File: src/rtl/i2c_reg_rd_arbiter.sv
// Arbiter that shares the I2C slave register read port among several requesters.
// Round-robin by default; define ARB_FIXED_PRIO_EN for lowest-index-wins priority.
`timescale 1ns/1ps
module i2c_reg_rd_arbiter #(
    parameter int unsigned NUM_REQ = 4,
    parameter int unsigned ADDR_W  = 3,
    parameter int unsigned DATA_W  = 16,
    parameter int unsigned RD_LAT  = 1
) (
    input  logic                      clk_in,
    input  logic                      reset_n,
    input  logic [NUM_REQ-1:0]        req,
    input  logic [NUM_REQ*ADDR_W-1:0] req_addr,
    output logic [NUM_REQ-1:0]        gnt,
    output logic [NUM_REQ-1:0]        rsp_valid,
    output logic [DATA_W-1:0]         rsp_data,
    output logic                      busy,
    output logic                      rd_en,
    output logic [ADDR_W-1:0]         paddr,
    input  logic [DATA_W-1:0]         pdata
);

    localparam int unsigned IDX_W = (NUM_REQ > 1) ? $clog2(NUM_REQ) : 1;
    localparam int unsigned CNT_W = 3;

    localparam logic [1:0] S_IDLE  = 2'd0;
    localparam logic [1:0] S_ISSUE = 2'd1;
    localparam logic [1:0] S_WAIT  = 2'd2;
    localparam logic [1:0] S_RESP  = 2'd3;

    logic [1:0]         state_q, state_d;
    logic [IDX_W-1:0]   idx_q, idx_d;
    logic [CNT_W-1:0]   cnt_q, cnt_d;
    logic [NUM_REQ-1:0] gnt_q, gnt_d;
    logic [NUM_REQ-1:0] rsp_valid_q, rsp_valid_d;
    logic [DATA_W-1:0]  rsp_data_q, rsp_data_d;
    logic               busy_q, busy_d;
    logic               rd_en_q, rd_en_d;
    logic [ADDR_W-1:0]  paddr_q, paddr_d;

    logic               win_vld;
    logic [IDX_W-1:0]   win_idx;
    logic [ADDR_W-1:0]  addr_arr [NUM_REQ];

    for (genvar g = 0; g < NUM_REQ; g++) begin : g_addr
        assign addr_arr[g] = req_addr[g*ADDR_W +: ADDR_W];
    end

`ifdef ARB_FIXED_PRIO_EN
    // Lowest set request bit wins; scanning downward leaves it as the final pick.
    always_comb begin : pick_fixed
        logic [IDX_W-1:0] j;
        win_vld = 1'b0;
        win_idx = '0;
        j       = '0;
        for (int i = int'(NUM_REQ) - 1; i >= 0; i--) begin
            j = IDX_W'(i);
            if (req[j]) begin
                win_vld = 1'b1;
                win_idx = j;
            end
        end
    end
`else
    logic [IDX_W-1:0] last_idx_q, last_idx_d;

    // First set bit after last_idx wins; the smallest offset is assigned last.
    always_comb begin : pick_rr
        logic [IDX_W-1:0] cand;
        win_vld = 1'b0;
        win_idx = '0;
        cand    = '0;
        for (int k = int'(NUM_REQ); k >= 1; k--) begin
            cand = IDX_W'((32'(last_idx_q) + 32'(k)) % NUM_REQ);
            if (req[cand]) begin
                win_vld = 1'b1;
                win_idx = cand;
            end
        end
    end
`endif

    always_comb begin : next_state
        state_d     = state_q;
        idx_d       = idx_q;
        cnt_d       = cnt_q;
        gnt_d       = '0;
        rsp_valid_d = '0;
        rd_en_d     = 1'b0;
        paddr_d     = paddr_q;
        rsp_data_d  = rsp_data_q;
`ifndef ARB_FIXED_PRIO_EN
        last_idx_d  = last_idx_q;
`endif
        case (state_q)
            S_IDLE: begin
                if (win_vld) begin
                    state_d = S_ISSUE;
                    idx_d   = win_idx;
                    paddr_d = addr_arr[win_idx];
                    rd_en_d = 1'b1;
                    gnt_d   = NUM_REQ'(1) << win_idx;
`ifndef ARB_FIXED_PRIO_EN
                    last_idx_d = win_idx;
`endif
                end
            end
            S_ISSUE: begin
                state_d = S_WAIT;
                cnt_d   = CNT_W'(RD_LAT - 1);
            end
            S_WAIT: begin
                if (cnt_q == '0) begin
                    rsp_data_d  = pdata;
                    rsp_valid_d = NUM_REQ'(1) << idx_q;
                    state_d     = S_RESP;
                end else begin
                    cnt_d = cnt_q - CNT_W'(1);
                end
            end
            S_RESP:  state_d = S_IDLE;
            default: state_d = S_IDLE;
        endcase
        busy_d = (state_d != S_IDLE);
    end

    always_ff @(posedge clk_in or negedge reset_n) begin
        if (!reset_n) begin
            state_q     <= S_IDLE;
            idx_q       <= '0;
            cnt_q       <= '0;
            gnt_q       <= '0;
            rsp_valid_q <= '0;
            rsp_data_q  <= '0;
            busy_q      <= 1'b0;
            rd_en_q     <= 1'b0;
            paddr_q     <= '0;
`ifndef ARB_FIXED_PRIO_EN
            last_idx_q  <= IDX_W'(NUM_REQ - 1);
`endif
        end else begin
            state_q     <= state_d;
            idx_q       <= idx_d;
            cnt_q       <= cnt_d;
            gnt_q       <= gnt_d;
            rsp_valid_q <= rsp_valid_d;
            rsp_data_q  <= rsp_data_d;
            busy_q      <= busy_d;
            rd_en_q     <= rd_en_d;
            paddr_q     <= paddr_d;
`ifndef ARB_FIXED_PRIO_EN
            last_idx_q  <= last_idx_d;
`endif
        end
    end

    assign gnt       = gnt_q;
    assign rsp_valid = rsp_valid_q;
    assign rsp_data  = rsp_data_q;
    assign busy      = busy_q;
    assign rd_en     = rd_en_q;
    assign paddr     = paddr_q;

endmodule
File: config.mk
export PLATFORM = ihp-sg13g2
export DESIGN_NAME = i2c_reg_rd_arbiter
export DESIGN_NICKNAME = d
export VERILOG_FILES = /design/src/rtl/i2c_reg_rd_arbiter.sv
export SDC_FILE = /design/constraint.sdc
export NUM_CORES = 1
export LEC_CHECK = 0
export ABC_AREA = 1
export BUFFER_PORTS_ARGS = -buffer_cell sg13g2_buf_2
export CAP_MARGIN = 20
export CORE_MARGIN = 35
export CORE_UTILIZATION = 50
export DETAILED_ROUTE_END_ITERATION = 10
export PLACE_DENSITY = 0.75
export SLEW_MARGIN = 20
export SYNTH_ARGS = -nofsm -noshare
export SYNTH_HDL_FRONTEND = slang
export SYNTH_SLANG_ARGS = --single-unit
File: constraint.sdc
create_clock -name clk_in -period 1.4 [get_ports clk_in]
set_clock_uncertainty 0.1 [all_clocks]
set_input_delay 0.14 -clock clk_in [delete_from_list [all_inputs] [get_ports clk_in]]
set_output_delay 0.14 -clock clk_in [all_outputs]
set_load 0.03 [all_outputs]
File: ihp-sg13g2_excerpts/config.mk
# Some lines of ihp-sg13g2/config.mk
# The design's config.mk overrides what is set with ?=.
export DONT_USE_CELLS += \
sg13g2_lgcp_1 \
sg13g2_sighold \
sg13g2_slgcp_1 \
sg13g2_dfrbp_2
export IO_PLACER_V ?= Metal2
export IO_PLACER_H ?= Metal3
export CORE_MARGIN ?= 17.5
export PLACE_DENSITY ?= 0.65
export MIN_ROUTING_LAYER    ?= Metal2
export MAX_ROUTING_LAYER    ?= Metal5
File: ihp-sg13g2_excerpts/tech.lef
# Some lines of ihp-sg13g2/lef/sg13g2_tech.lef
LAYER Metal2
  TYPE ROUTING ;
  DIRECTION VERTICAL ;
  PITCH 0.48 ;
  WIDTH 0.20 ;
END Metal2
LAYER Metal3
  TYPE ROUTING ;
  DIRECTION HORIZONTAL ;
  PITCH 0.42 ;
  WIDTH 0.20 ;
END Metal3
LAYER Metal4
  TYPE ROUTING ;
  DIRECTION VERTICAL ;
  PITCH 0.48 ;
  WIDTH 0.20 ;
END Metal4
LAYER Metal5
  TYPE ROUTING ;
  DIRECTION HORIZONTAL ;
  PITCH 0.42 ;
  WIDTH 0.20 ;
END Metal5
# Some lines of ihp-sg13g2/lef/sg13g2_stdcell.lef
SITE CoreSite
  CLASS CORE ;
  SIZE 0.48 BY 3.78 ;
END CoreSite
File: ihp-sg13g2_excerpts/setRC.tcl
# Some lines of ihp-sg13g2/setRC.tcl
# kohm/um and pF/um, for estimates until the routed wires are extracted.
set_layer_rc -layer Metal2 -resistance 2.53519E-03 -capacitance 1.69121E-04
set_layer_rc -layer Metal3 -resistance 1.54329E-03 -capacitance 1.82832E-04
set_layer_rc -layer Metal4 -resistance 6.31424E-04 -capacitance 1.66454E-04
set_layer_rc -layer Metal5 -resistance 6.84051E-04 -capacitance 8.57431E-05
set_wire_rc -signal -resistance 2.07259E-03 -capacitance 1.73072E-04
set_wire_rc -clock -resistance 2.48603E-03 -capacitance 1.44812E-04
File: ihp-sg13g2_excerpts/cells.lib
/* Excerpt of the cell library that the flow read, with its values unchanged. It holds, for a
   selection of cell families, the type with the most total area after synthesis (run 1). Some cells
   of the worst setup path after synthesis (run 1) are included. Delay tables are given for some
   arcs of that path, cut to the rows and columns near its slews and loads. Of an arc's conditions,
   only those that set its delay on the path are kept. Everything else is left out. */
/* ihp-sg13g2/lib/sg13g2_stdcell_typ_1p20V_25C.lib */
library (sg13g2_stdcell_typ_1p20V_25C) {
  delay_model : table_lookup;
  capacitive_load_unit (1,pf);
  leakage_power_unit : "1pW";
  time_unit : "1ns";
  voltage_unit : "1V";
  nom_temperature : 25;
  nom_voltage : 1.2;
  operating_conditions (sg13g2_stdcell_typ_1p20V_25C) {
    process : 1;
    temperature : 25;
    voltage : 1.2;
  }
  lu_table_template (TIMING_DELAY_7x7ds1) {
    variable_1 : input_net_transition;
    variable_2 : total_output_net_capacitance;
  }
  cell (sg13g2_buf_8) {
    area : 23.5872;
    pin (X) {
      direction : "output";
      function : "A";
      timing () {
        related_pin : "A";
        timing_sense : positive_unate;
        timing_type : combinational;
        cell_rise (TIMING_DELAY_7x7ds1) {
          index_1 ("0.0186, 0.0966, 0.174");
          index_2 ("0.001, 0.1872");
          values ( \
            "0.0558704, 0.128711", \
            "0.0936785, 0.167695", \
            "0.118276, 0.194256" \
          );
        }
      }
    }
    pin (A) {
      direction : "input";
      capacitance : 0.00856578;
      rise_capacitance : 0.00870885;
      fall_capacitance : 0.00842272;
    }
  }
  cell (sg13g2_dfrbpq_1) {
    area : 48.9888;
    cell_leakage_power : 510.516;
    pin (Q) {
      direction : "output";
      function : "IQ";
      timing () {
        related_pin : "CLK";
        timing_sense : non_unate;
        timing_type : rising_edge;
        cell_rise (TIMING_DELAY_7x7ds1) {
          index_1 ("0.0186, 0.0966, 0.174");
          index_2 ("0.001, 0.0234, 0.039");
          values ( \
            "0.156312, 0.221556, 0.264872", \
            "0.193883, 0.259702, 0.303134", \
            "0.219552, 0.28525, 0.328671" \
          );
        }
      }
    }
    pin (CLK) {
      direction : "input";
      capacitance : 0.00276968;
      rise_capacitance : 0.00296935;
      fall_capacitance : 0.00253673;
    }
    pin (D) {
      direction : "input";
      capacitance : 0.00141962;
      rise_capacitance : 0.00140953;
      fall_capacitance : 0.00142972;
    }
    pin (RESET_B) {
      direction : "input";
      capacitance : 0.00508666;
      rise_capacitance : 0.00509659;
      fall_capacitance : 0.00507838;
    }
    ff (IQ,IQN) {
      clear : "RESET_B'";
      clocked_on : "CLK";
      next_state : "D";
    }
  }
  cell (sg13g2_mux2_1) {
    area : 18.144;
    cell_leakage_power : 246.339;
    pin (X) {
      direction : "output";
      function : "(!S*A0)+(S*A1)";
    }
    pin (A0) {
      direction : "input";
      capacitance : 0.00278055;
      rise_capacitance : 0.00282301;
      fall_capacitance : 0.00273808;
    }
    pin (A1) {
      direction : "input";
      capacitance : 0.00288461;
      rise_capacitance : 0.0029269;
      fall_capacitance : 0.00284232;
    }
    pin (S) {
      direction : "input";
      capacitance : 0.00505031;
      rise_capacitance : 0.00509659;
      fall_capacitance : 0.00500403;
    }
  }
  cell (sg13g2_nand2_1) {
    area : 7.2576;
    cell_leakage_power : 81.2456;
    pin (Y) {
      direction : "output";
      function : "!(A*B)";
    }
    pin (A) {
      direction : "input";
      capacitance : 0.00288593;
      rise_capacitance : 0.00292764;
      fall_capacitance : 0.00284422;
    }
    pin (B) {
      direction : "input";
      capacitance : 0.00297812;
      rise_capacitance : 0.00309603;
      fall_capacitance : 0.0028602;
    }
  }
  cell (sg13g2_nand2b_1) {
    area : 9.072;
    pin (Y) {
      direction : "output";
      function : "!(!A_N*B)";
      timing () {
        related_pin : "B";
        timing_sense : negative_unate;
        timing_type : combinational;
        cell_rise (TIMING_DELAY_7x7ds1) {
          index_1 ("0.0186, 0.0966");
          index_2 ("0.001, 0.0234");
          values ( \
            "0.0261567, 0.0904872", \
            "0.0523392, 0.133828" \
          );
        }
      }
    }
    pin (A_N) {
      direction : "input";
      capacitance : 0.00224218;
      rise_capacitance : 0.0022721;
      fall_capacitance : 0.00221226;
    }
    pin (B) {
      direction : "input";
      capacitance : 0.00302537;
      rise_capacitance : 0.00314371;
      fall_capacitance : 0.00290704;
    }
  }
  cell (sg13g2_nor2b_2) {
    area : 12.7008;
    pin (Y) {
      direction : "output";
      function : "!(A+!B_N)";
      timing () {
        related_pin : "B_N";
        timing_sense : positive_unate;
        timing_type : combinational;
        cell_fall (TIMING_DELAY_7x7ds1) {
          index_1 ("0.0186, 0.0966");
          index_2 ("0.001, 0.0468");
          values ( \
            "0.0700496, 0.129777", \
            "0.10684, 0.167617" \
          );
        }
      }
    }
    pin (A) {
      direction : "input";
      capacitance : 0.00567165;
      rise_capacitance : 0.00582798;
      fall_capacitance : 0.00551533;
    }
    pin (B_N) {
      direction : "input";
      capacitance : 0.00268047;
      rise_capacitance : 0.00272502;
      fall_capacitance : 0.00263592;
    }
  }
  cell (sg13g2_xor2_1) {
    area : 14.5152;
    pin (X) {
      direction : "output";
      function : "(A^B)";
      timing () {
        related_pin : "A";
        timing_sense : positive_unate;
        timing_type : combinational;
        when : "!B";
        cell_rise (TIMING_DELAY_7x7ds1) {
          index_1 ("0.0186, 0.0966");
          index_2 ("0.001, 0.0234");
          values ( \
            "0.0718354, 0.20564", \
            "0.108702, 0.241829" \
          );
        }
      }
    }
    pin (A) {
      direction : "input";
      capacitance : 0.00574527;
      rise_capacitance : 0.00581365;
      fall_capacitance : 0.00567688;
    }
    pin (B) {
      direction : "input";
      capacitance : 0.00513561;
      rise_capacitance : 0.00521677;
      fall_capacitance : 0.00505445;
    }
  }
}
Word-level counts from Yosys, hierarchy flattened:

Cells that the tools add are included.

* register bits after elaboration: 38
* bits of input ports: 34
* output and inout bits: 29
* logic and storage cells: 64

* add/subtract/negate cells: 5
* order comparisons: 5
* eq/ne operators: 4
* shift-type cells: 2
* mux-type cells: 30
* bitwise operators: 1
* reduce and logical (&&, ||, !) cells: 7

Operator list (count)
* 4-bit two-way mux: 4
* 2-bit by 3-bit < comparator with 1-bit output (second input constant): 4
* 2-bit two-way mux: 6
* 1-bit two-way mux: 10
* 3-bit two-way mux: 3
* 1-bit binary-select mux with 2-bit select: 4
* 2-bit case mux with 4 select lines: 1
* 1-bit by 2-bit << shifter with 4-bit output (first input constant): 2
* 3-bit binary-select mux with 2-bit select: 1
* 3-bit case mux with 2 select lines: 1
* 2-bit AND reduction: 3
* 2-bit by 1-bit adder with 2-bit output (second input constant): 2
* 2-bit adder (second input constant): 2
* 2-bit equality test (second input constant): 2
* 2-bit nonzero test: 2
* 3-bit >= comparator (second input constant): 1
* 3-bit zero test: 1
* 2-bit NOT with 3-bit output: 1
* 3-bit by 1-bit subtractor with 3-bit output (second input constant): 1
* 2-bit by 1-bit equality test with 1-bit output (second input constant): 1
* 2-bit zero test: 1
* 2-bit inequality test (second input constant): 1

Longest topological paths before layout:

Gate-level depths: netlist (run 1).

* depth after elaboration: 11
* mapped depth: 15
* gate-level depth less buffers: 14

Worst setup path after synthesis (run 1):

Ideal clock, no wire load.

* path kind: register to register
* start point: register last_idx_q[0]
* end point: register paddr_q[2], in the netlist paddr[2]
* setup time: 0.118 ns
* data arrival time: 1.006 ns
* data required time: 1.182 ns
* slack: 0.176 ns
* stages on the path, launching flop included: 13
* path buffers: 2
* clock period less this slack: 1.224 ns
* path through: dfrbpq_1 -> buf_8 -> xor2_1 -> nor2_2 -> nor2b_2 -> nand3_1 -> nand2b_1 -> buf_8 -> nand2_2 -> nor2b_2 -> nor2_2 -> nor2b_2 -> nor2b_2

* longest elaborated chain between the ends: 11
* elaborated cells on any way between the ends: 25
* those cells by class: add/sub (4); mux (19); bitwise (1); reduce/logical (1)

RTL lines
* start: declaration: line 65 `logic [IDX_W-1:0] last_idx_q, last_idx_d;`
* start signal: assignment: line 139 `last_idx_q <= IDX_W'(NUM_REQ - 1);`
* start signal: assignment: line 152 `last_idx_q <= last_idx_d;`
* 2-bit by 1-bit adder with 2-bit output: line 74 `cand = IDX_W'((32'(last_idx_q) + 32'(k)) % NUM_REQ);`
* 1-bit binary-select mux with 2-bit select: line 75 `if (req[cand]) begin`
* 1-bit two-way mux (not written as such): line 75
* 2-bit two-way mux (4 in series): line 75
* 2-bit NOT with 3-bit output (not written as such): line 100 `paddr_d = addr_arr[win_idx];`
* 3-bit binary-select mux with 2-bit select: line 100
* 3-bit two-way mux (not written as such) (2 in series): line 100
* end signal: assignment: line 150 `paddr_q <= paddr_d;`
* end: declaration: line 39 `logic [ADDR_W-1:0] paddr_q, paddr_d;`

Several ways; a longest one is shown, not always the timed one. The select of a mux whose other input is x is not followed.
A chain may end at the register's enable or synchronous reset.

Worst setup path after layout (run 1):

* start point: register last_idx_q[0]
* end point: register paddr_q[1], in the netlist paddr[1]

The elaborated chain is that of the path after synthesis.

Cells and area after synthesis (run 1), for the excerpt's cell types:

Cells by type
* dfrbpq_1: count 38, area of all instances 1861.6 µm²
* mux2_1: count 16, area of all instances 290.3 µm²
* nand2_1: count 21, area of all instances 152.4 µm²
* nor2b_2: count 6, area of all instances 76.2 µm²
* buf_8: count 2, area of all instances 47.2 µm²
* nand2b_1: count 5, area of all instances 45.4 µm²
* xor2_1: count 1, area of all instances 14.5 µm²
* types not in the excerpt (18): count 87, area of all instances 769.3 µm²
* all cells: count 176, area of all instances 3256.8 µm²

Cell delays on the worst setup path before layout (run 1):

Ideal clock, no wire load.

* path kind: register to register
* clock arrival at the launching flip-flop: 0.0000 ns

Arcs
* dfrbpq_1: arc CLK->Q, edges rise->rise, slew at the input 0.0000 ns, fanout 1, output load 0.0087 pF, cell delay 0.1698 ns, output arrival 0.1698 ns
* buf_8: arc A->X, edges rise->rise, slew at the input 0.0467 ns, fanout 8, output load 0.0380 pF, cell delay 0.0841 ns, output arrival 0.2538 ns
* xor2_1: arc A->X, edges rise->rise, slew at the input 0.0334 ns, fanout 3, output load 0.0123 pF, cell delay 0.1465 ns, output arrival 0.4003 ns
* nor2_2: arc A->Y, edges rise->fall, slew at the input 0.1295 ns, fanout 2, output load 0.0110 pF, cell delay 0.0767 ns, output arrival 0.4770 ns
* nor2b_2: arc A->Y, edges fall->rise, slew at the input 0.0494 ns, fanout 2, output load 0.0060 pF, cell delay 0.0545 ns, output arrival 0.5315 ns
* nand3_1: arc B->Y, edges rise->fall, slew at the input 0.0485 ns, fanout 1, output load 0.0029 pF, cell delay 0.0751 ns, output arrival 0.6066 ns
* nand2b_1: arc B->Y, edges fall->rise, slew at the input 0.0555 ns, fanout 1, output load 0.0087 pF, cell delay 0.0635 ns, output arrival 0.6700 ns
* buf_8: arc A->X, edges rise->rise, slew at the input 0.0559 ns, fanout 10, output load 0.0389 pF, cell delay 0.0889 ns, output arrival 0.7589 ns
* nand2_2: arc B->Y, edges rise->fall, slew at the input 0.0342 ns, fanout 2, output load 0.0084 pF, cell delay 0.0548 ns, output arrival 0.8137 ns
* nor2b_2: arc A->Y, edges fall->rise, slew at the input 0.0468 ns, fanout 1, output load 0.0058 pF, cell delay 0.0528 ns, output arrival 0.8665 ns
* nor2_2: arc B->Y, edges rise->fall, slew at the input 0.0468 ns, fanout 1, output load 0.0026 pF, cell delay 0.0292 ns, output arrival 0.8957 ns
* nor2b_2: arc B_N->Y, edges fall->fall, slew at the input 0.0201 ns, fanout 1, output load 0.0055 pF, cell delay 0.0766 ns, output arrival 0.9723 ns
* nor2b_2: arc A->Y, edges fall->rise, slew at the input 0.0266 ns, fanout 1, output load 0.0014 pF, cell delay 0.0340 ns, output arrival 1.0064 ns

* data arrival time: 1.0064 ns
* data required time: 1.1825 ns
* slack: 0.1761 ns

==> qor.yml, run 1 <==
power:
  pwr_density_cell_nw_per_um2: 1210
  power.leakage_uw: 0.147
  peakVddDrop_mv: 7.44
placed_design:
  hpwl_um: 5860
  pre_cts_slack_ns: -0.00625
  place_congestion: 0.533
  io_buffers: 62
die:
  core_area_um2: 6100
  num_tap_cells: 0
  ios: 63
  die_w_um: 151
  rows: 20
  dieHeight_um: 151
  die_area_um2: 22700
  start_util: 0.534
synthesis:
  syn_area_um2: 3260
  yosysWarningCount: 1
  synth_area_leaders: "dfrbpq_1 57%, mux2_1 8.9%, nand2_1 4.7%, nand2_2 4.0%, nand3_1 3.6%"
  netlist_instances: 176
  ys_types: 25
  yosysTopAreaCell: "dfrbpq_1"
  ys_ff_latch: 38
  synth_nets: 210
  netlist_top_cells_count: "38 x dfrbpq_1, 21 x nand2_1, 18 x inv_1, 16 x mux2_1, 13 x nand3_1"
  synth_top_area_frac: 0.572
  yosysSeqAreaShare: 0.572
  ys.flop_type: "dfrbpq_1"
  syn_avg_cell_area_um2: 18.5
  synth.most_common_cell: "dfrbpq_1"
grt:
  antenna_found_initial: 0
  grt_max_degree: 9
  grt_pass1_wl_um: 10300
  grtUsageTotal: 0.0426
  gr-total-overflow: 0
  grt_pass1_vias: 1488
route:
  drc: 0
  vias: 1416
  final_antenna_net_count: 0
  drt_wl_total_um: 7240
  wl_metal2_um: 3990
  drt_iter0_drc: 62
  dr.pass1.iters: 4
  wl_metal4_um: 44
  viasPerCell: 5.19
  wl_per_cell_um: 26.5
  route.metal3.wl_um: 3210
timing:
  drv_fanout: 0
  hold_viol: 0
  final.min_clock_period_ns: 1.35
  max_freq_ghz: 0.740
  setup_tns_ns: 0
  slew_headroom: 0.914
  holdWs_ns: 0.0189
  max_slew.worst_pin.slew_ns: 0.216
  rsz0062_at_grt: "true"
  fin_crit_sh: 0.965
  worst_slack_ns: 0.0487
  setup_violations: 0
  maxSlewViolCount: 0
worst_setup_path:
  slowest_stage: "dfrbpq_2"
  r2r-start: "last_idx_q[0]"
  critical_path_class: "flop to flop"
  worstSetupEndpointType: "flop"
  crit_path_start_kind: "flop"
  path_delay_family: "simple AND/OR/NAND/NOR gates"
  crit_required_ns: 1.40
  critPathBufInv: 1
  cp_max_fo: 8
  critPathArrivalTime_ns: 1.35
  path_cells: "buf_1 -> xnor2_1 -> nor2_2 -> nor2_2 -> nand2_2 -> nand2_2 -> nand2_1 -> nand2_2 -> nor2_2 -> a21oi_1 -> nor2b_1 -> nor2b_2"
  crit_start: "last_idx_q[0]"
  cp_slowest_stage_delay_ns: 0.23
finish:
  diodes: 0
  fin_nets: 307
  drive_above_1_share: 0.399
  syn2layout_area_growth_pct: 30.0
  fillers: 291
clock_tree:
  cts_tree: "done"
  cts_max_level: 3
  root_buffer: "buf_4"
  clk_latency_ns: 0.22
  path_clk_slew_ns: 0.04
  cts_buffers: 9
  cts_buffer_depth: 2
  clkSinkCount: 38
status:
  status: "finished clean"
worst_hold_path:
  hp-start: "pdata[12]"
  hold_path_class: "input port to flop"
job:
  maxCapViolCount: 0
## power breakdown
part	switching [µW]	internal (µW)	total, µW
sequential	155	2150	2300
combinational	1320	1040	2370
clock	234	239	473
total	1710	3430	5140
## cell type report
cell class              count  area [µm²]  share of cell area
clock inverters             2        10.9             0.00257
multi-input cells         113        1210               0.285
clock buffers               9         131              0.0308
flip-flops and latches     38        1870               0.440
inverters                  20         116              0.0274
repair buffers             91         904               0.213
## state kept, by name, summed over array words and instances (netlist names), 2 cells and up
signal      cells
cnt_q           3
gnt             4
idx_q           2
last_idx_q      2
paddr           3
rsp_data       16
rsp_valid       4
state_q         2
## worst paths after layout
path / to / slack, ns / cells past startpoint
worst min-delay path: rsp_data[12] / 0.02 / 2
worst min register to register: rsp_valid[0] / 0.17 / 1
worst max register to register: paddr[1] / 0.05 / 12
max in group asynchronous: rsp_data[6] / 0.74 / 3
min in group asynchronous: rsp_data[14] / 0.03 / 1
worst max-delay path: paddr[1] / 0.05 / 12
## what timing repair did
action,4_1_cts,5_1_grt
resized for setup,1,6
hold endpoints to repair,7,2
setup buffers,0,7
hold buffers,7,2
pin swaps,1,4
setup endpoints to repair,2,18
## kinds of logic (layout without fill, tap and decap cells)
kind of cell    count (synthesis)  count (layout)  share of synthesized area
simple gates                   85              85                      0.238
mux                            16              16                     0.0891
buf+inv                        25             122                     0.0618
flops                          38              38                      0.572
compound gates                 10              10                     0.0306
xor+xnor                        2               2                    0.00891
## layout by cell type, fill, tap and decap left out
cell	synthesis	layout
a21o_1	1	1
dfrbpq_2	0	2
nor2b_2	6	6
buf_2	1	63
buf_4	2	11
mux2_1	16	16
nor3_1	6	6
xor2_1	1	1
nand2b_1	5	5
dfrbpq_1	38	36
inv_2	1	1
a21oi_2	1	1
inv_1	18	20
xnor2_1	1	1
nor2_1	11	10
a21oi_1	4	4
nand3b_1	1	1
nand3_1	13	13
and3_1	1	1
buf_8	2	2
nand2_1	21	18
nand2_2	12	15
o21ai_1	4	4
dlygate4sd3_1	0	9
nor2_2	6	7
buf_1	0	15
inv_4	1	1
nor2b_1	3	3
## metrics by stage
step	instance area (µm²)	total power, µW	util	std cells
6_report	4230	5140	0.695	273
5_1_grt	4230	5440	0.695	273
4_1_cts	4120	5070	0.676	264
3_5_place_dp	3860	4570	0.634	246
3_3_place_gp	3860	4530	0.634	246
2_1_floorplan	3260	3950	-	176
## per-layer routing
| layer | track usage | up-vias | share of wire |
|---|---|---|---|
| Metal5 | 0 | - | 0 |
| Metal2 | 0.100 | 622 | 0.55 |
| Metal3 | 0.0729 | 10 | 0.44 |
| Metal4 | 0 | 0 | 0.0061 |
| Metal1 | - | 784 | - |
Note: power is estimated with default switching activity, not from simulation.
==> run 2: changes to the inputs <==
- CORE_UTILIZATION: 50 -> 51
- PLACE_DENSITY: 0.75 -> 0.77
- clock period: 1.4 -> 1.5 ns (I/O delays scaled with it)
==> qor.yml, run 2 (synthesis results as in run 1) <==
finish:
  final_cell_mix: "64 x buf_2, 37 x dfrbpq_1, 21 x nand2_1, 20 x inv_1, 16 x mux2_1"  # was 63 x buf_2, 36 x dfrbpq_1, 20 x inv_1, 18 x nand2_1, 16 x mux2_1
  fillers: 296  # was 291
  diodes: 0  # unchanged
  final_common_cell: "buf_2"  # unchanged
  fin_cells: 258  # was 273
  register_area_um2: 1860  # was 1870 µm²
  fin_nets: 292  # was 307
  utilization: 0.664  # was 0.695
  multi_input_area_um2: 1190  # was 1210 µm²
  drive_above_1_share: 0.395  # was 0.399
  largest_reg_flops: 16  # unchanged
  syn2layout_area_growth_pct: 22.8  # was 30.0%
worst_setup_path:
  reg2reg_slack_ns: 0.13  # was 0.05 ns
  r2r_end: "paddr[2]"  # was paddr[1]
  worstSetupEndpointType: "flop"  # unchanged
  crit_path_start_kind: "flop"  # unchanged
  critPathArrivalTime_ns: 1.38  # was 1.35 ns
  cp_max_fo: 8  # unchanged
  crit_required_ns: 1.51  # was 1.40 ns
  reg2regPathDepth: 14  # was 12
  critical_path_class: "flop to flop"  # unchanged
  r2r-start: "last_idx_q[0]"  # unchanged
clock_tree:
  clk_latency_ns: 0.22  # about the same
  cts_max_level: 3  # unchanged
  cts_buffer_depth: 2  # unchanged
  cts_buffers: 9  # unchanged
  path_clk_slew_ns: 0.04  # about the same
  postCtsHoldBufs: 0  # was 7
  cts_tree: "done"  # unchanged
  root_buffer: "buf_4"  # unchanged
  clkSinkCount: 38  # unchanged
power:
  p_sw_uw: 1550  # was 1710 µW
  clockPowerShare: 0.095  # was 0.092
  p_sw_frac: 0.333  # about the same
  peakVddDrop_mv: 8.42  # was 7.44 mV
  internal_power_uw: 3100  # was 3430 µW
  seqPwrFrac: 0.461  # was 0.448
  power.leakage_uw: 0.154  # was 0.147 µW
  total_power_uw: 4660  # was 5140 µW
  pwr_density_cell_nw_per_um2: 1160  # was 1210 nW/µm²
  power_frac_comb: 0.444  # was 0.460
timing:
  hold_viol: 0  # unchanged
  max_slew.worst_pin.slew_ns: 0.220  # was 0.216 ns
  max_freq_ghz: 0.729  # was 0.740 GHz
  maxSlewViolCount: 0  # unchanged
  slew_headroom: 0.912  # was 0.914
  setup_violations: 0  # unchanged
  final.min_clock_period_ns: 1.37  # was 1.35 ns
  fin_crit_sh: 0.914  # was 0.965
  drv_fanout: 0  # unchanged
status:
  status: "finished clean"  # unchanged
die:
  die_w_um: 150  # was 151 µm
  num_tap_cells: 0  # unchanged
  die_area_um2: 22500  # was 22700 µm²
  dieHeight_um: 150  # was 151 µm
  start_util: 0.541  # was 0.534
  rows: 20  # unchanged
  core_area_um2: 6020  # was 6100 µm²
  ios: 63  # unchanged
grt:
  grt_pass1_vias: 1474  # was 1488
  grt_pass1_wl_um: 10000  # was 10300 µm
  grtUsageTotal: 0.0413  # was 0.0426
  gr-total-overflow: 0  # unchanged
  grt_max_degree: 9  # unchanged
  antenna_found_initial: 0  # unchanged
worst_hold_path:
  hold_path_class: "input port to flop"  # unchanged
  whs_path_depth: 2  # unchanged
  hp-start: "pdata[10]"  # was pdata[12]
  hold_path_end: "rsp_data[10]"  # was rsp_data[12]
route:
  final_antenna_net_count: 0  # unchanged
  viasPerCell: 5.24  # was 5.19
  drt_iter0_drc: 61  # was 62
  dr.pass1.iters: 4  # unchanged
  wl_per_cell_um: 26.7  # was 26.5 µm
  drt_wl_total_um: 6880  # was 7240 µm
  drc: 0  # unchanged
  vias: 1351  # was 1416
job:
  maxCapViolCount: 0  # unchanged
placed_design:
  hpwl_um: 5780  # was 5860 µm
  place_congestion: 0.557  # was 0.533
  io_buffers: 62  # unchanged
  dp_cells: 244  # was 246
==> run 2: cell type report <==
class                   instances  area share
clock buffers                   9      0.0327
multi-input cells             113       0.299
repair buffers                 76       0.171
inverters                      20      0.0290
clock inverters                 2     0.00272
flip-flops and latches         38       0.466
==> run 2: power by group through the flow <==
stage	clock, µW	combinational [µW]	sequential (µW)
5_1_grt	487	2280	2180
3_3_place_gp	0	2000	2150
4_1_cts	454	2040	2150
6_report	440	2070	2150
2_1_floorplan	0	1260	2430
3_5_place_dp	0	2030	2160
==> run 2: stage by stage <==
stage,hold slack (ns),instance area (µm²),setup TNS (ns),setup slack (ns)
after global routing,0.00516,4000,-0.00540,-0.00540
after global placement,0.154,3820,0,0.114
after CTS,0.0128,3970,0,0.0481
final,0.0206,4000,0,0.128
after floorplan,0.147,3260,0,0.276
after detailed placement,0.156,3820,0,0.0467
==> run 2: critical path, stage by stage, from the launching register on <==
cell and delay [ns]:
dfrbpq_2 0.24, buf_1 0.10, nand2_1 0.06, nand2_2 0.05
nand2_1 0.08, nand2_1 0.06, nand2_2 0.07, nand2_2 0.05
nand2_1 0.07, nand2_2 0.09, nor2_2 0.06, nand2_1 0.04
nand3_1 0.09, nor2b_2 0.07, nor2b_2 0.03
==> run 2: layer usage <==
layer,GRT usage,wire length (µm),vias up,part of all wire
Metal1,-,-,757,-
Metal2,0.0931,3590,585,0.52
Metal3,0.0739,3260,9,0.47
Metal4,0,26,0,0.0038
Metal5,0,0,-,0
==> run 2: timing repair <==
action / 4_1_cts / 5_1_grt
setup buffers: 0 / 3
resized for setup: 0 / 2
endpoints found under the setup margin: 0 / 3
==> run 2: worst max-delay path by stage <==
stage	cells past startpoint	to	from
after global placement	10	paddr[1]	last_idx_q[0]
after floorplan	12	paddr[2]	last_idx_q[0]
final	14	paddr[2]	last_idx_q[0]
after detailed placement	11	paddr[1]	last_idx_q[0]
after CTS	11	paddr[1]	last_idx_q[0]
after global routing	14	paddr[2]	last_idx_q[0]
==> run 3: changes to the inputs <==
- ABC_AREA: 1 -> default
- CORE_UTILIZATION: 51 -> 50
==> qor.yml, run 3 <==
status:
  status: "finished clean"  # unchanged
worst_setup_path:
  path_cells: "inv_1 -> nor4_2 -> buf_1 -> mux2_1"  # was buf_1 -> nand2_1 -> nand2_2 -> nand2_1 -> nand2_1 -> nand2_2 -> nand2_2 -> nand2_1 -> nand2_2 -> nor2_2 -> nand2_1 -> nand3_1 -> nor2b_2 -> nor2b_2
  worstSetupEndpointType: "flop"  # unchanged
  critical_path_class: "flop to flop"  # unchanged
  cp_max_fo: 8  # unchanged
  r2r_end: "rsp_data[9]"  # was paddr[2]
  cp_slowest_stage_delay_ns: 0.27  # was 0.24 ns
  r2r-start: "state_q[1]"  # was last_idx_q[0]
  critPathArrivalTime_ns: 1.27  # was 1.38 ns
  slowest_stage: "dfrbpq_1"  # was dfrbpq_2
  crit_path_start_kind: "flop"  # unchanged
  reg2regPathDepth: 4  # was 14
  crit_required_ns: 1.50  # was 1.51 ns
  reg2reg_slack_ns: 0.23  # was 0.13 ns
route:
  viasPerCell: 5.82  # was 5.24
  drt_wl_total_um: 6920  # was 6880 µm
  final_antenna_net_count: 0  # unchanged
  dr.pass1.iters: 4  # unchanged
  wl_per_cell_um: 32.3  # was 26.7 µm
  vias: 1246  # was 1351
  drt_iter0_drc: 93  # was 61
  drc: 0  # unchanged
finish:
  drive_above_1_share: 0.355  # was 0.395
  fin_nets: 248  # was 292
  largest_reg_flops: 16  # unchanged
  syn2layout_area_growth_pct: 24.0  # was 22.8%
  final_cell_mix: "62 x buf_2, 38 x dfrbpq_1, 17 x mux2_1, 12 x inv_1, 12 x buf_1"  # was 64 x buf_2, 37 x dfrbpq_1, 21 x nand2_1, 20 x inv_1, 16 x mux2_1
  final_common_cell: "buf_2"  # unchanged
  diodes: 0  # unchanged
synthesis:
  yosysSeqAreaShare: 0.624  # was 0.572
  netlist_top_cells_count: "38 x dfrbpq_1, 17 x mux2_1, 10 x inv_1, 7 x and3_1, 7 x o21ai_1"  # was 38 x dfrbpq_1, 21 x nand2_1, 18 x inv_1, 16 x mux2_1, 13 x nand3_1
  syn_avg_cell_area_um2: 22.3  # was 18.5 µm²
  ys_types: 27  # was 25
  yosysWarningCount: 1  # unchanged
  netlist_instances: 134  # was 176
  yosysTopAreaCell: "dfrbpq_1"  # unchanged
  synth_nets: 168  # was 210
  ys_ff_latch: 38  # unchanged
  syn_area_um2: 2980  # was 3260 µm²
  synth.most_common_cell: "dfrbpq_1"  # unchanged
  synth_area_leaders: "dfrbpq_1 62%, mux2_1 10%, and3_1 3.0%, a221oi_1 2.9%, a22oi_1 2.2%"  # was dfrbpq_1 57%, mux2_1 8.9%, nand2_1 4.7%, nand2_2 4.0%, nand3_1 3.6%
  synth_top_area_frac: 0.624  # was 0.572
  ys.flop_type: "dfrbpq_1"  # unchanged
clock_tree:
  cts_buffers: 9  # unchanged
  cts_buffer_depth: 2  # unchanged
  cts_resized: 0  # unchanged
  clkSinkCount: 38  # unchanged
  path_clk_slew_ns: 0.04  # about the same
  postCtsHoldBufs: 0  # unchanged
  cts_setup_buffers: 0  # unchanged
  cts_tree: "done"  # unchanged
  root_buffer: "buf_4"  # unchanged
  clk_latency_ns: 0.22  # about the same
  cts_max_level: 3  # unchanged
die:
  die_area_um2: 21700  # was 22500 µm²
  start_util: 0.541  # about the same
  ios: 63  # unchanged
  rows: 19  # was 20
  num_tap_cells: 0  # unchanged
  die_w_um: 147  # was 150 µm
  core_area_um2: 5520  # was 6020 µm²
  dieHeight_um: 147  # was 150 µm
timing:
  setup_violations: 0  # unchanged
  slew_headroom: 0.863  # was 0.912
  max_slew.worst_pin.slew_ns: 0.344  # was 0.220 ns
  maxSlewViolCount: 0  # unchanged
  max_freq_ghz: 0.785  # was 0.729 GHz
  worst_slack_ns: 0.226  # was 0.128 ns
  final.min_clock_period_ns: 1.27  # was 1.37 ns
  fin_crit_sh: 0.849  # was 0.914
  setup_tns_ns: 0  # unchanged
  drv_fanout: 0  # unchanged
  hold_viol: 0  # unchanged
  rsz0062_at_grt: "false"
power:
  pwr_density_cell_nw_per_um2: 1060  # was 1160 nW/µm²
  peakVddDrop_mv: 5.99  # was 8.42 mV
  power.leakage_uw: 0.136  # was 0.154 µW
placed_design:
  io_buffers: 62  # unchanged
  place_congestion: 0.584  # was 0.557
  pre_cts_slack_ns: 0.242  # was 0.0467 ns
  hpwl_um: 5930  # was 5780 µm
worst_hold_path:
  hp-start: "pdata[5]"  # was pdata[10]
  hold_path_class: "input port to flop"  # unchanged
  hold_path_end: "rsp_data[5]"  # was rsp_data[10]
  whs_path_depth: 2  # unchanged
grt:
  grt_pass1_vias: 1304  # was 1474
  top_usage_layer: "Metal2"  # unchanged
  gr-total-overflow: 0  # unchanged
  grtUsageTotal: 0.0424  # was 0.0413
  metal3_usage: 0.0753  # was 0.0739
  grtUsagemetal4: 0.00102  # was 0
  antenna_found_initial: 0  # unchanged
  grt_max_degree: 9  # unchanged
  grt_pass1_wl_um: 9920  # was 10000 µm
  metal2_usage: 0.0954  # was 0.0931
job:
  maxCapViolCount: 0  # unchanged
-- run 3: cell types whose count changed after synthesis, sizes merged, moves of 10 or more --
cell   before  now
nor2       17    6
nand2      33    5
nand3      13    1
inv        20   10
-- run 3: cell type report --
cell class	instances	area, µm²
fill	263	1820
sequential	38	1860
multi-input combinational	81	992
timing repair buffer	74	650
inverter	10	54.4
clock inverter	2	10.9
clock buffer	9	131
-- run 3: how the worst max path moves through the flow --
stage | startpoint | cells after the start | endpoint | slack (ns)
floorplan | state_q[1] | 5 | rsp_data[10] | 0.43
global placement | state_q[1] | 4 | rsp_data[14] | 0.33
detailed placement | state_q[1] | 4 | rsp_data[9] | 0.24
CTS | state_q[1] | 4 | rsp_data[9] | 0.23
global route | state_q[1] | 4 | rsp_data[9] | 0.15
finish | state_q[1] | 4 | rsp_data[9] | 0.23
-- run 3: critical path, delay by kind of cell (launching register included) --
kind | cells | cell delay [ns]
buf+inv | 2 | 0.37
flops | 1 | 0.27
mux | 1 | 0.22
simple gates | 1 | 0.21
-- run 3: per-stage QoR --
step	power, µW	instance area (µm²)	hold slack (ns)	instances	utilization
after global placement	3450	3560	0.148	203	0.645
final	3930	3700	0.0215	214	0.671
after detailed placement	3530	3560	0.156	203	0.645
after global routing	4110	3700	0.0138	214	0.671
after CTS	3960	3700	0.0168	214	0.671
after floorplan	3050	2980	0.144	134	-
-- run 3: cells by family (layout without fill, tap and decap cells) --
family,count (synthesis),count (layout),synth area share
xor gates and xnor gates,1,1,0.00487
and+or+nand+nor,38,38,0.130
muxes,17,17,0.103
DFF,38,38,0.624
buffers and inverters,15,95,0.0432
AOI/OAI and AO/OA,25,25,0.0948
-- run 3: per-layer routing --
layer | part of all wire | vias to the layer above | wire [µm]
Metal5 | 0 | - | 0
Metal4 | 0.017 | 0 | 120
Metal3 | 0.50 | 31 | 3450
Metal2 | 0.48 | 550 | 3350
Metal1 | - | 665 | -
-- run 3: power breakdown --
part           internal [µW]  total, µW  switching, µW
Combinational            579       1360            777
Sequential              1960       2140            174
Clock                    223        435            211
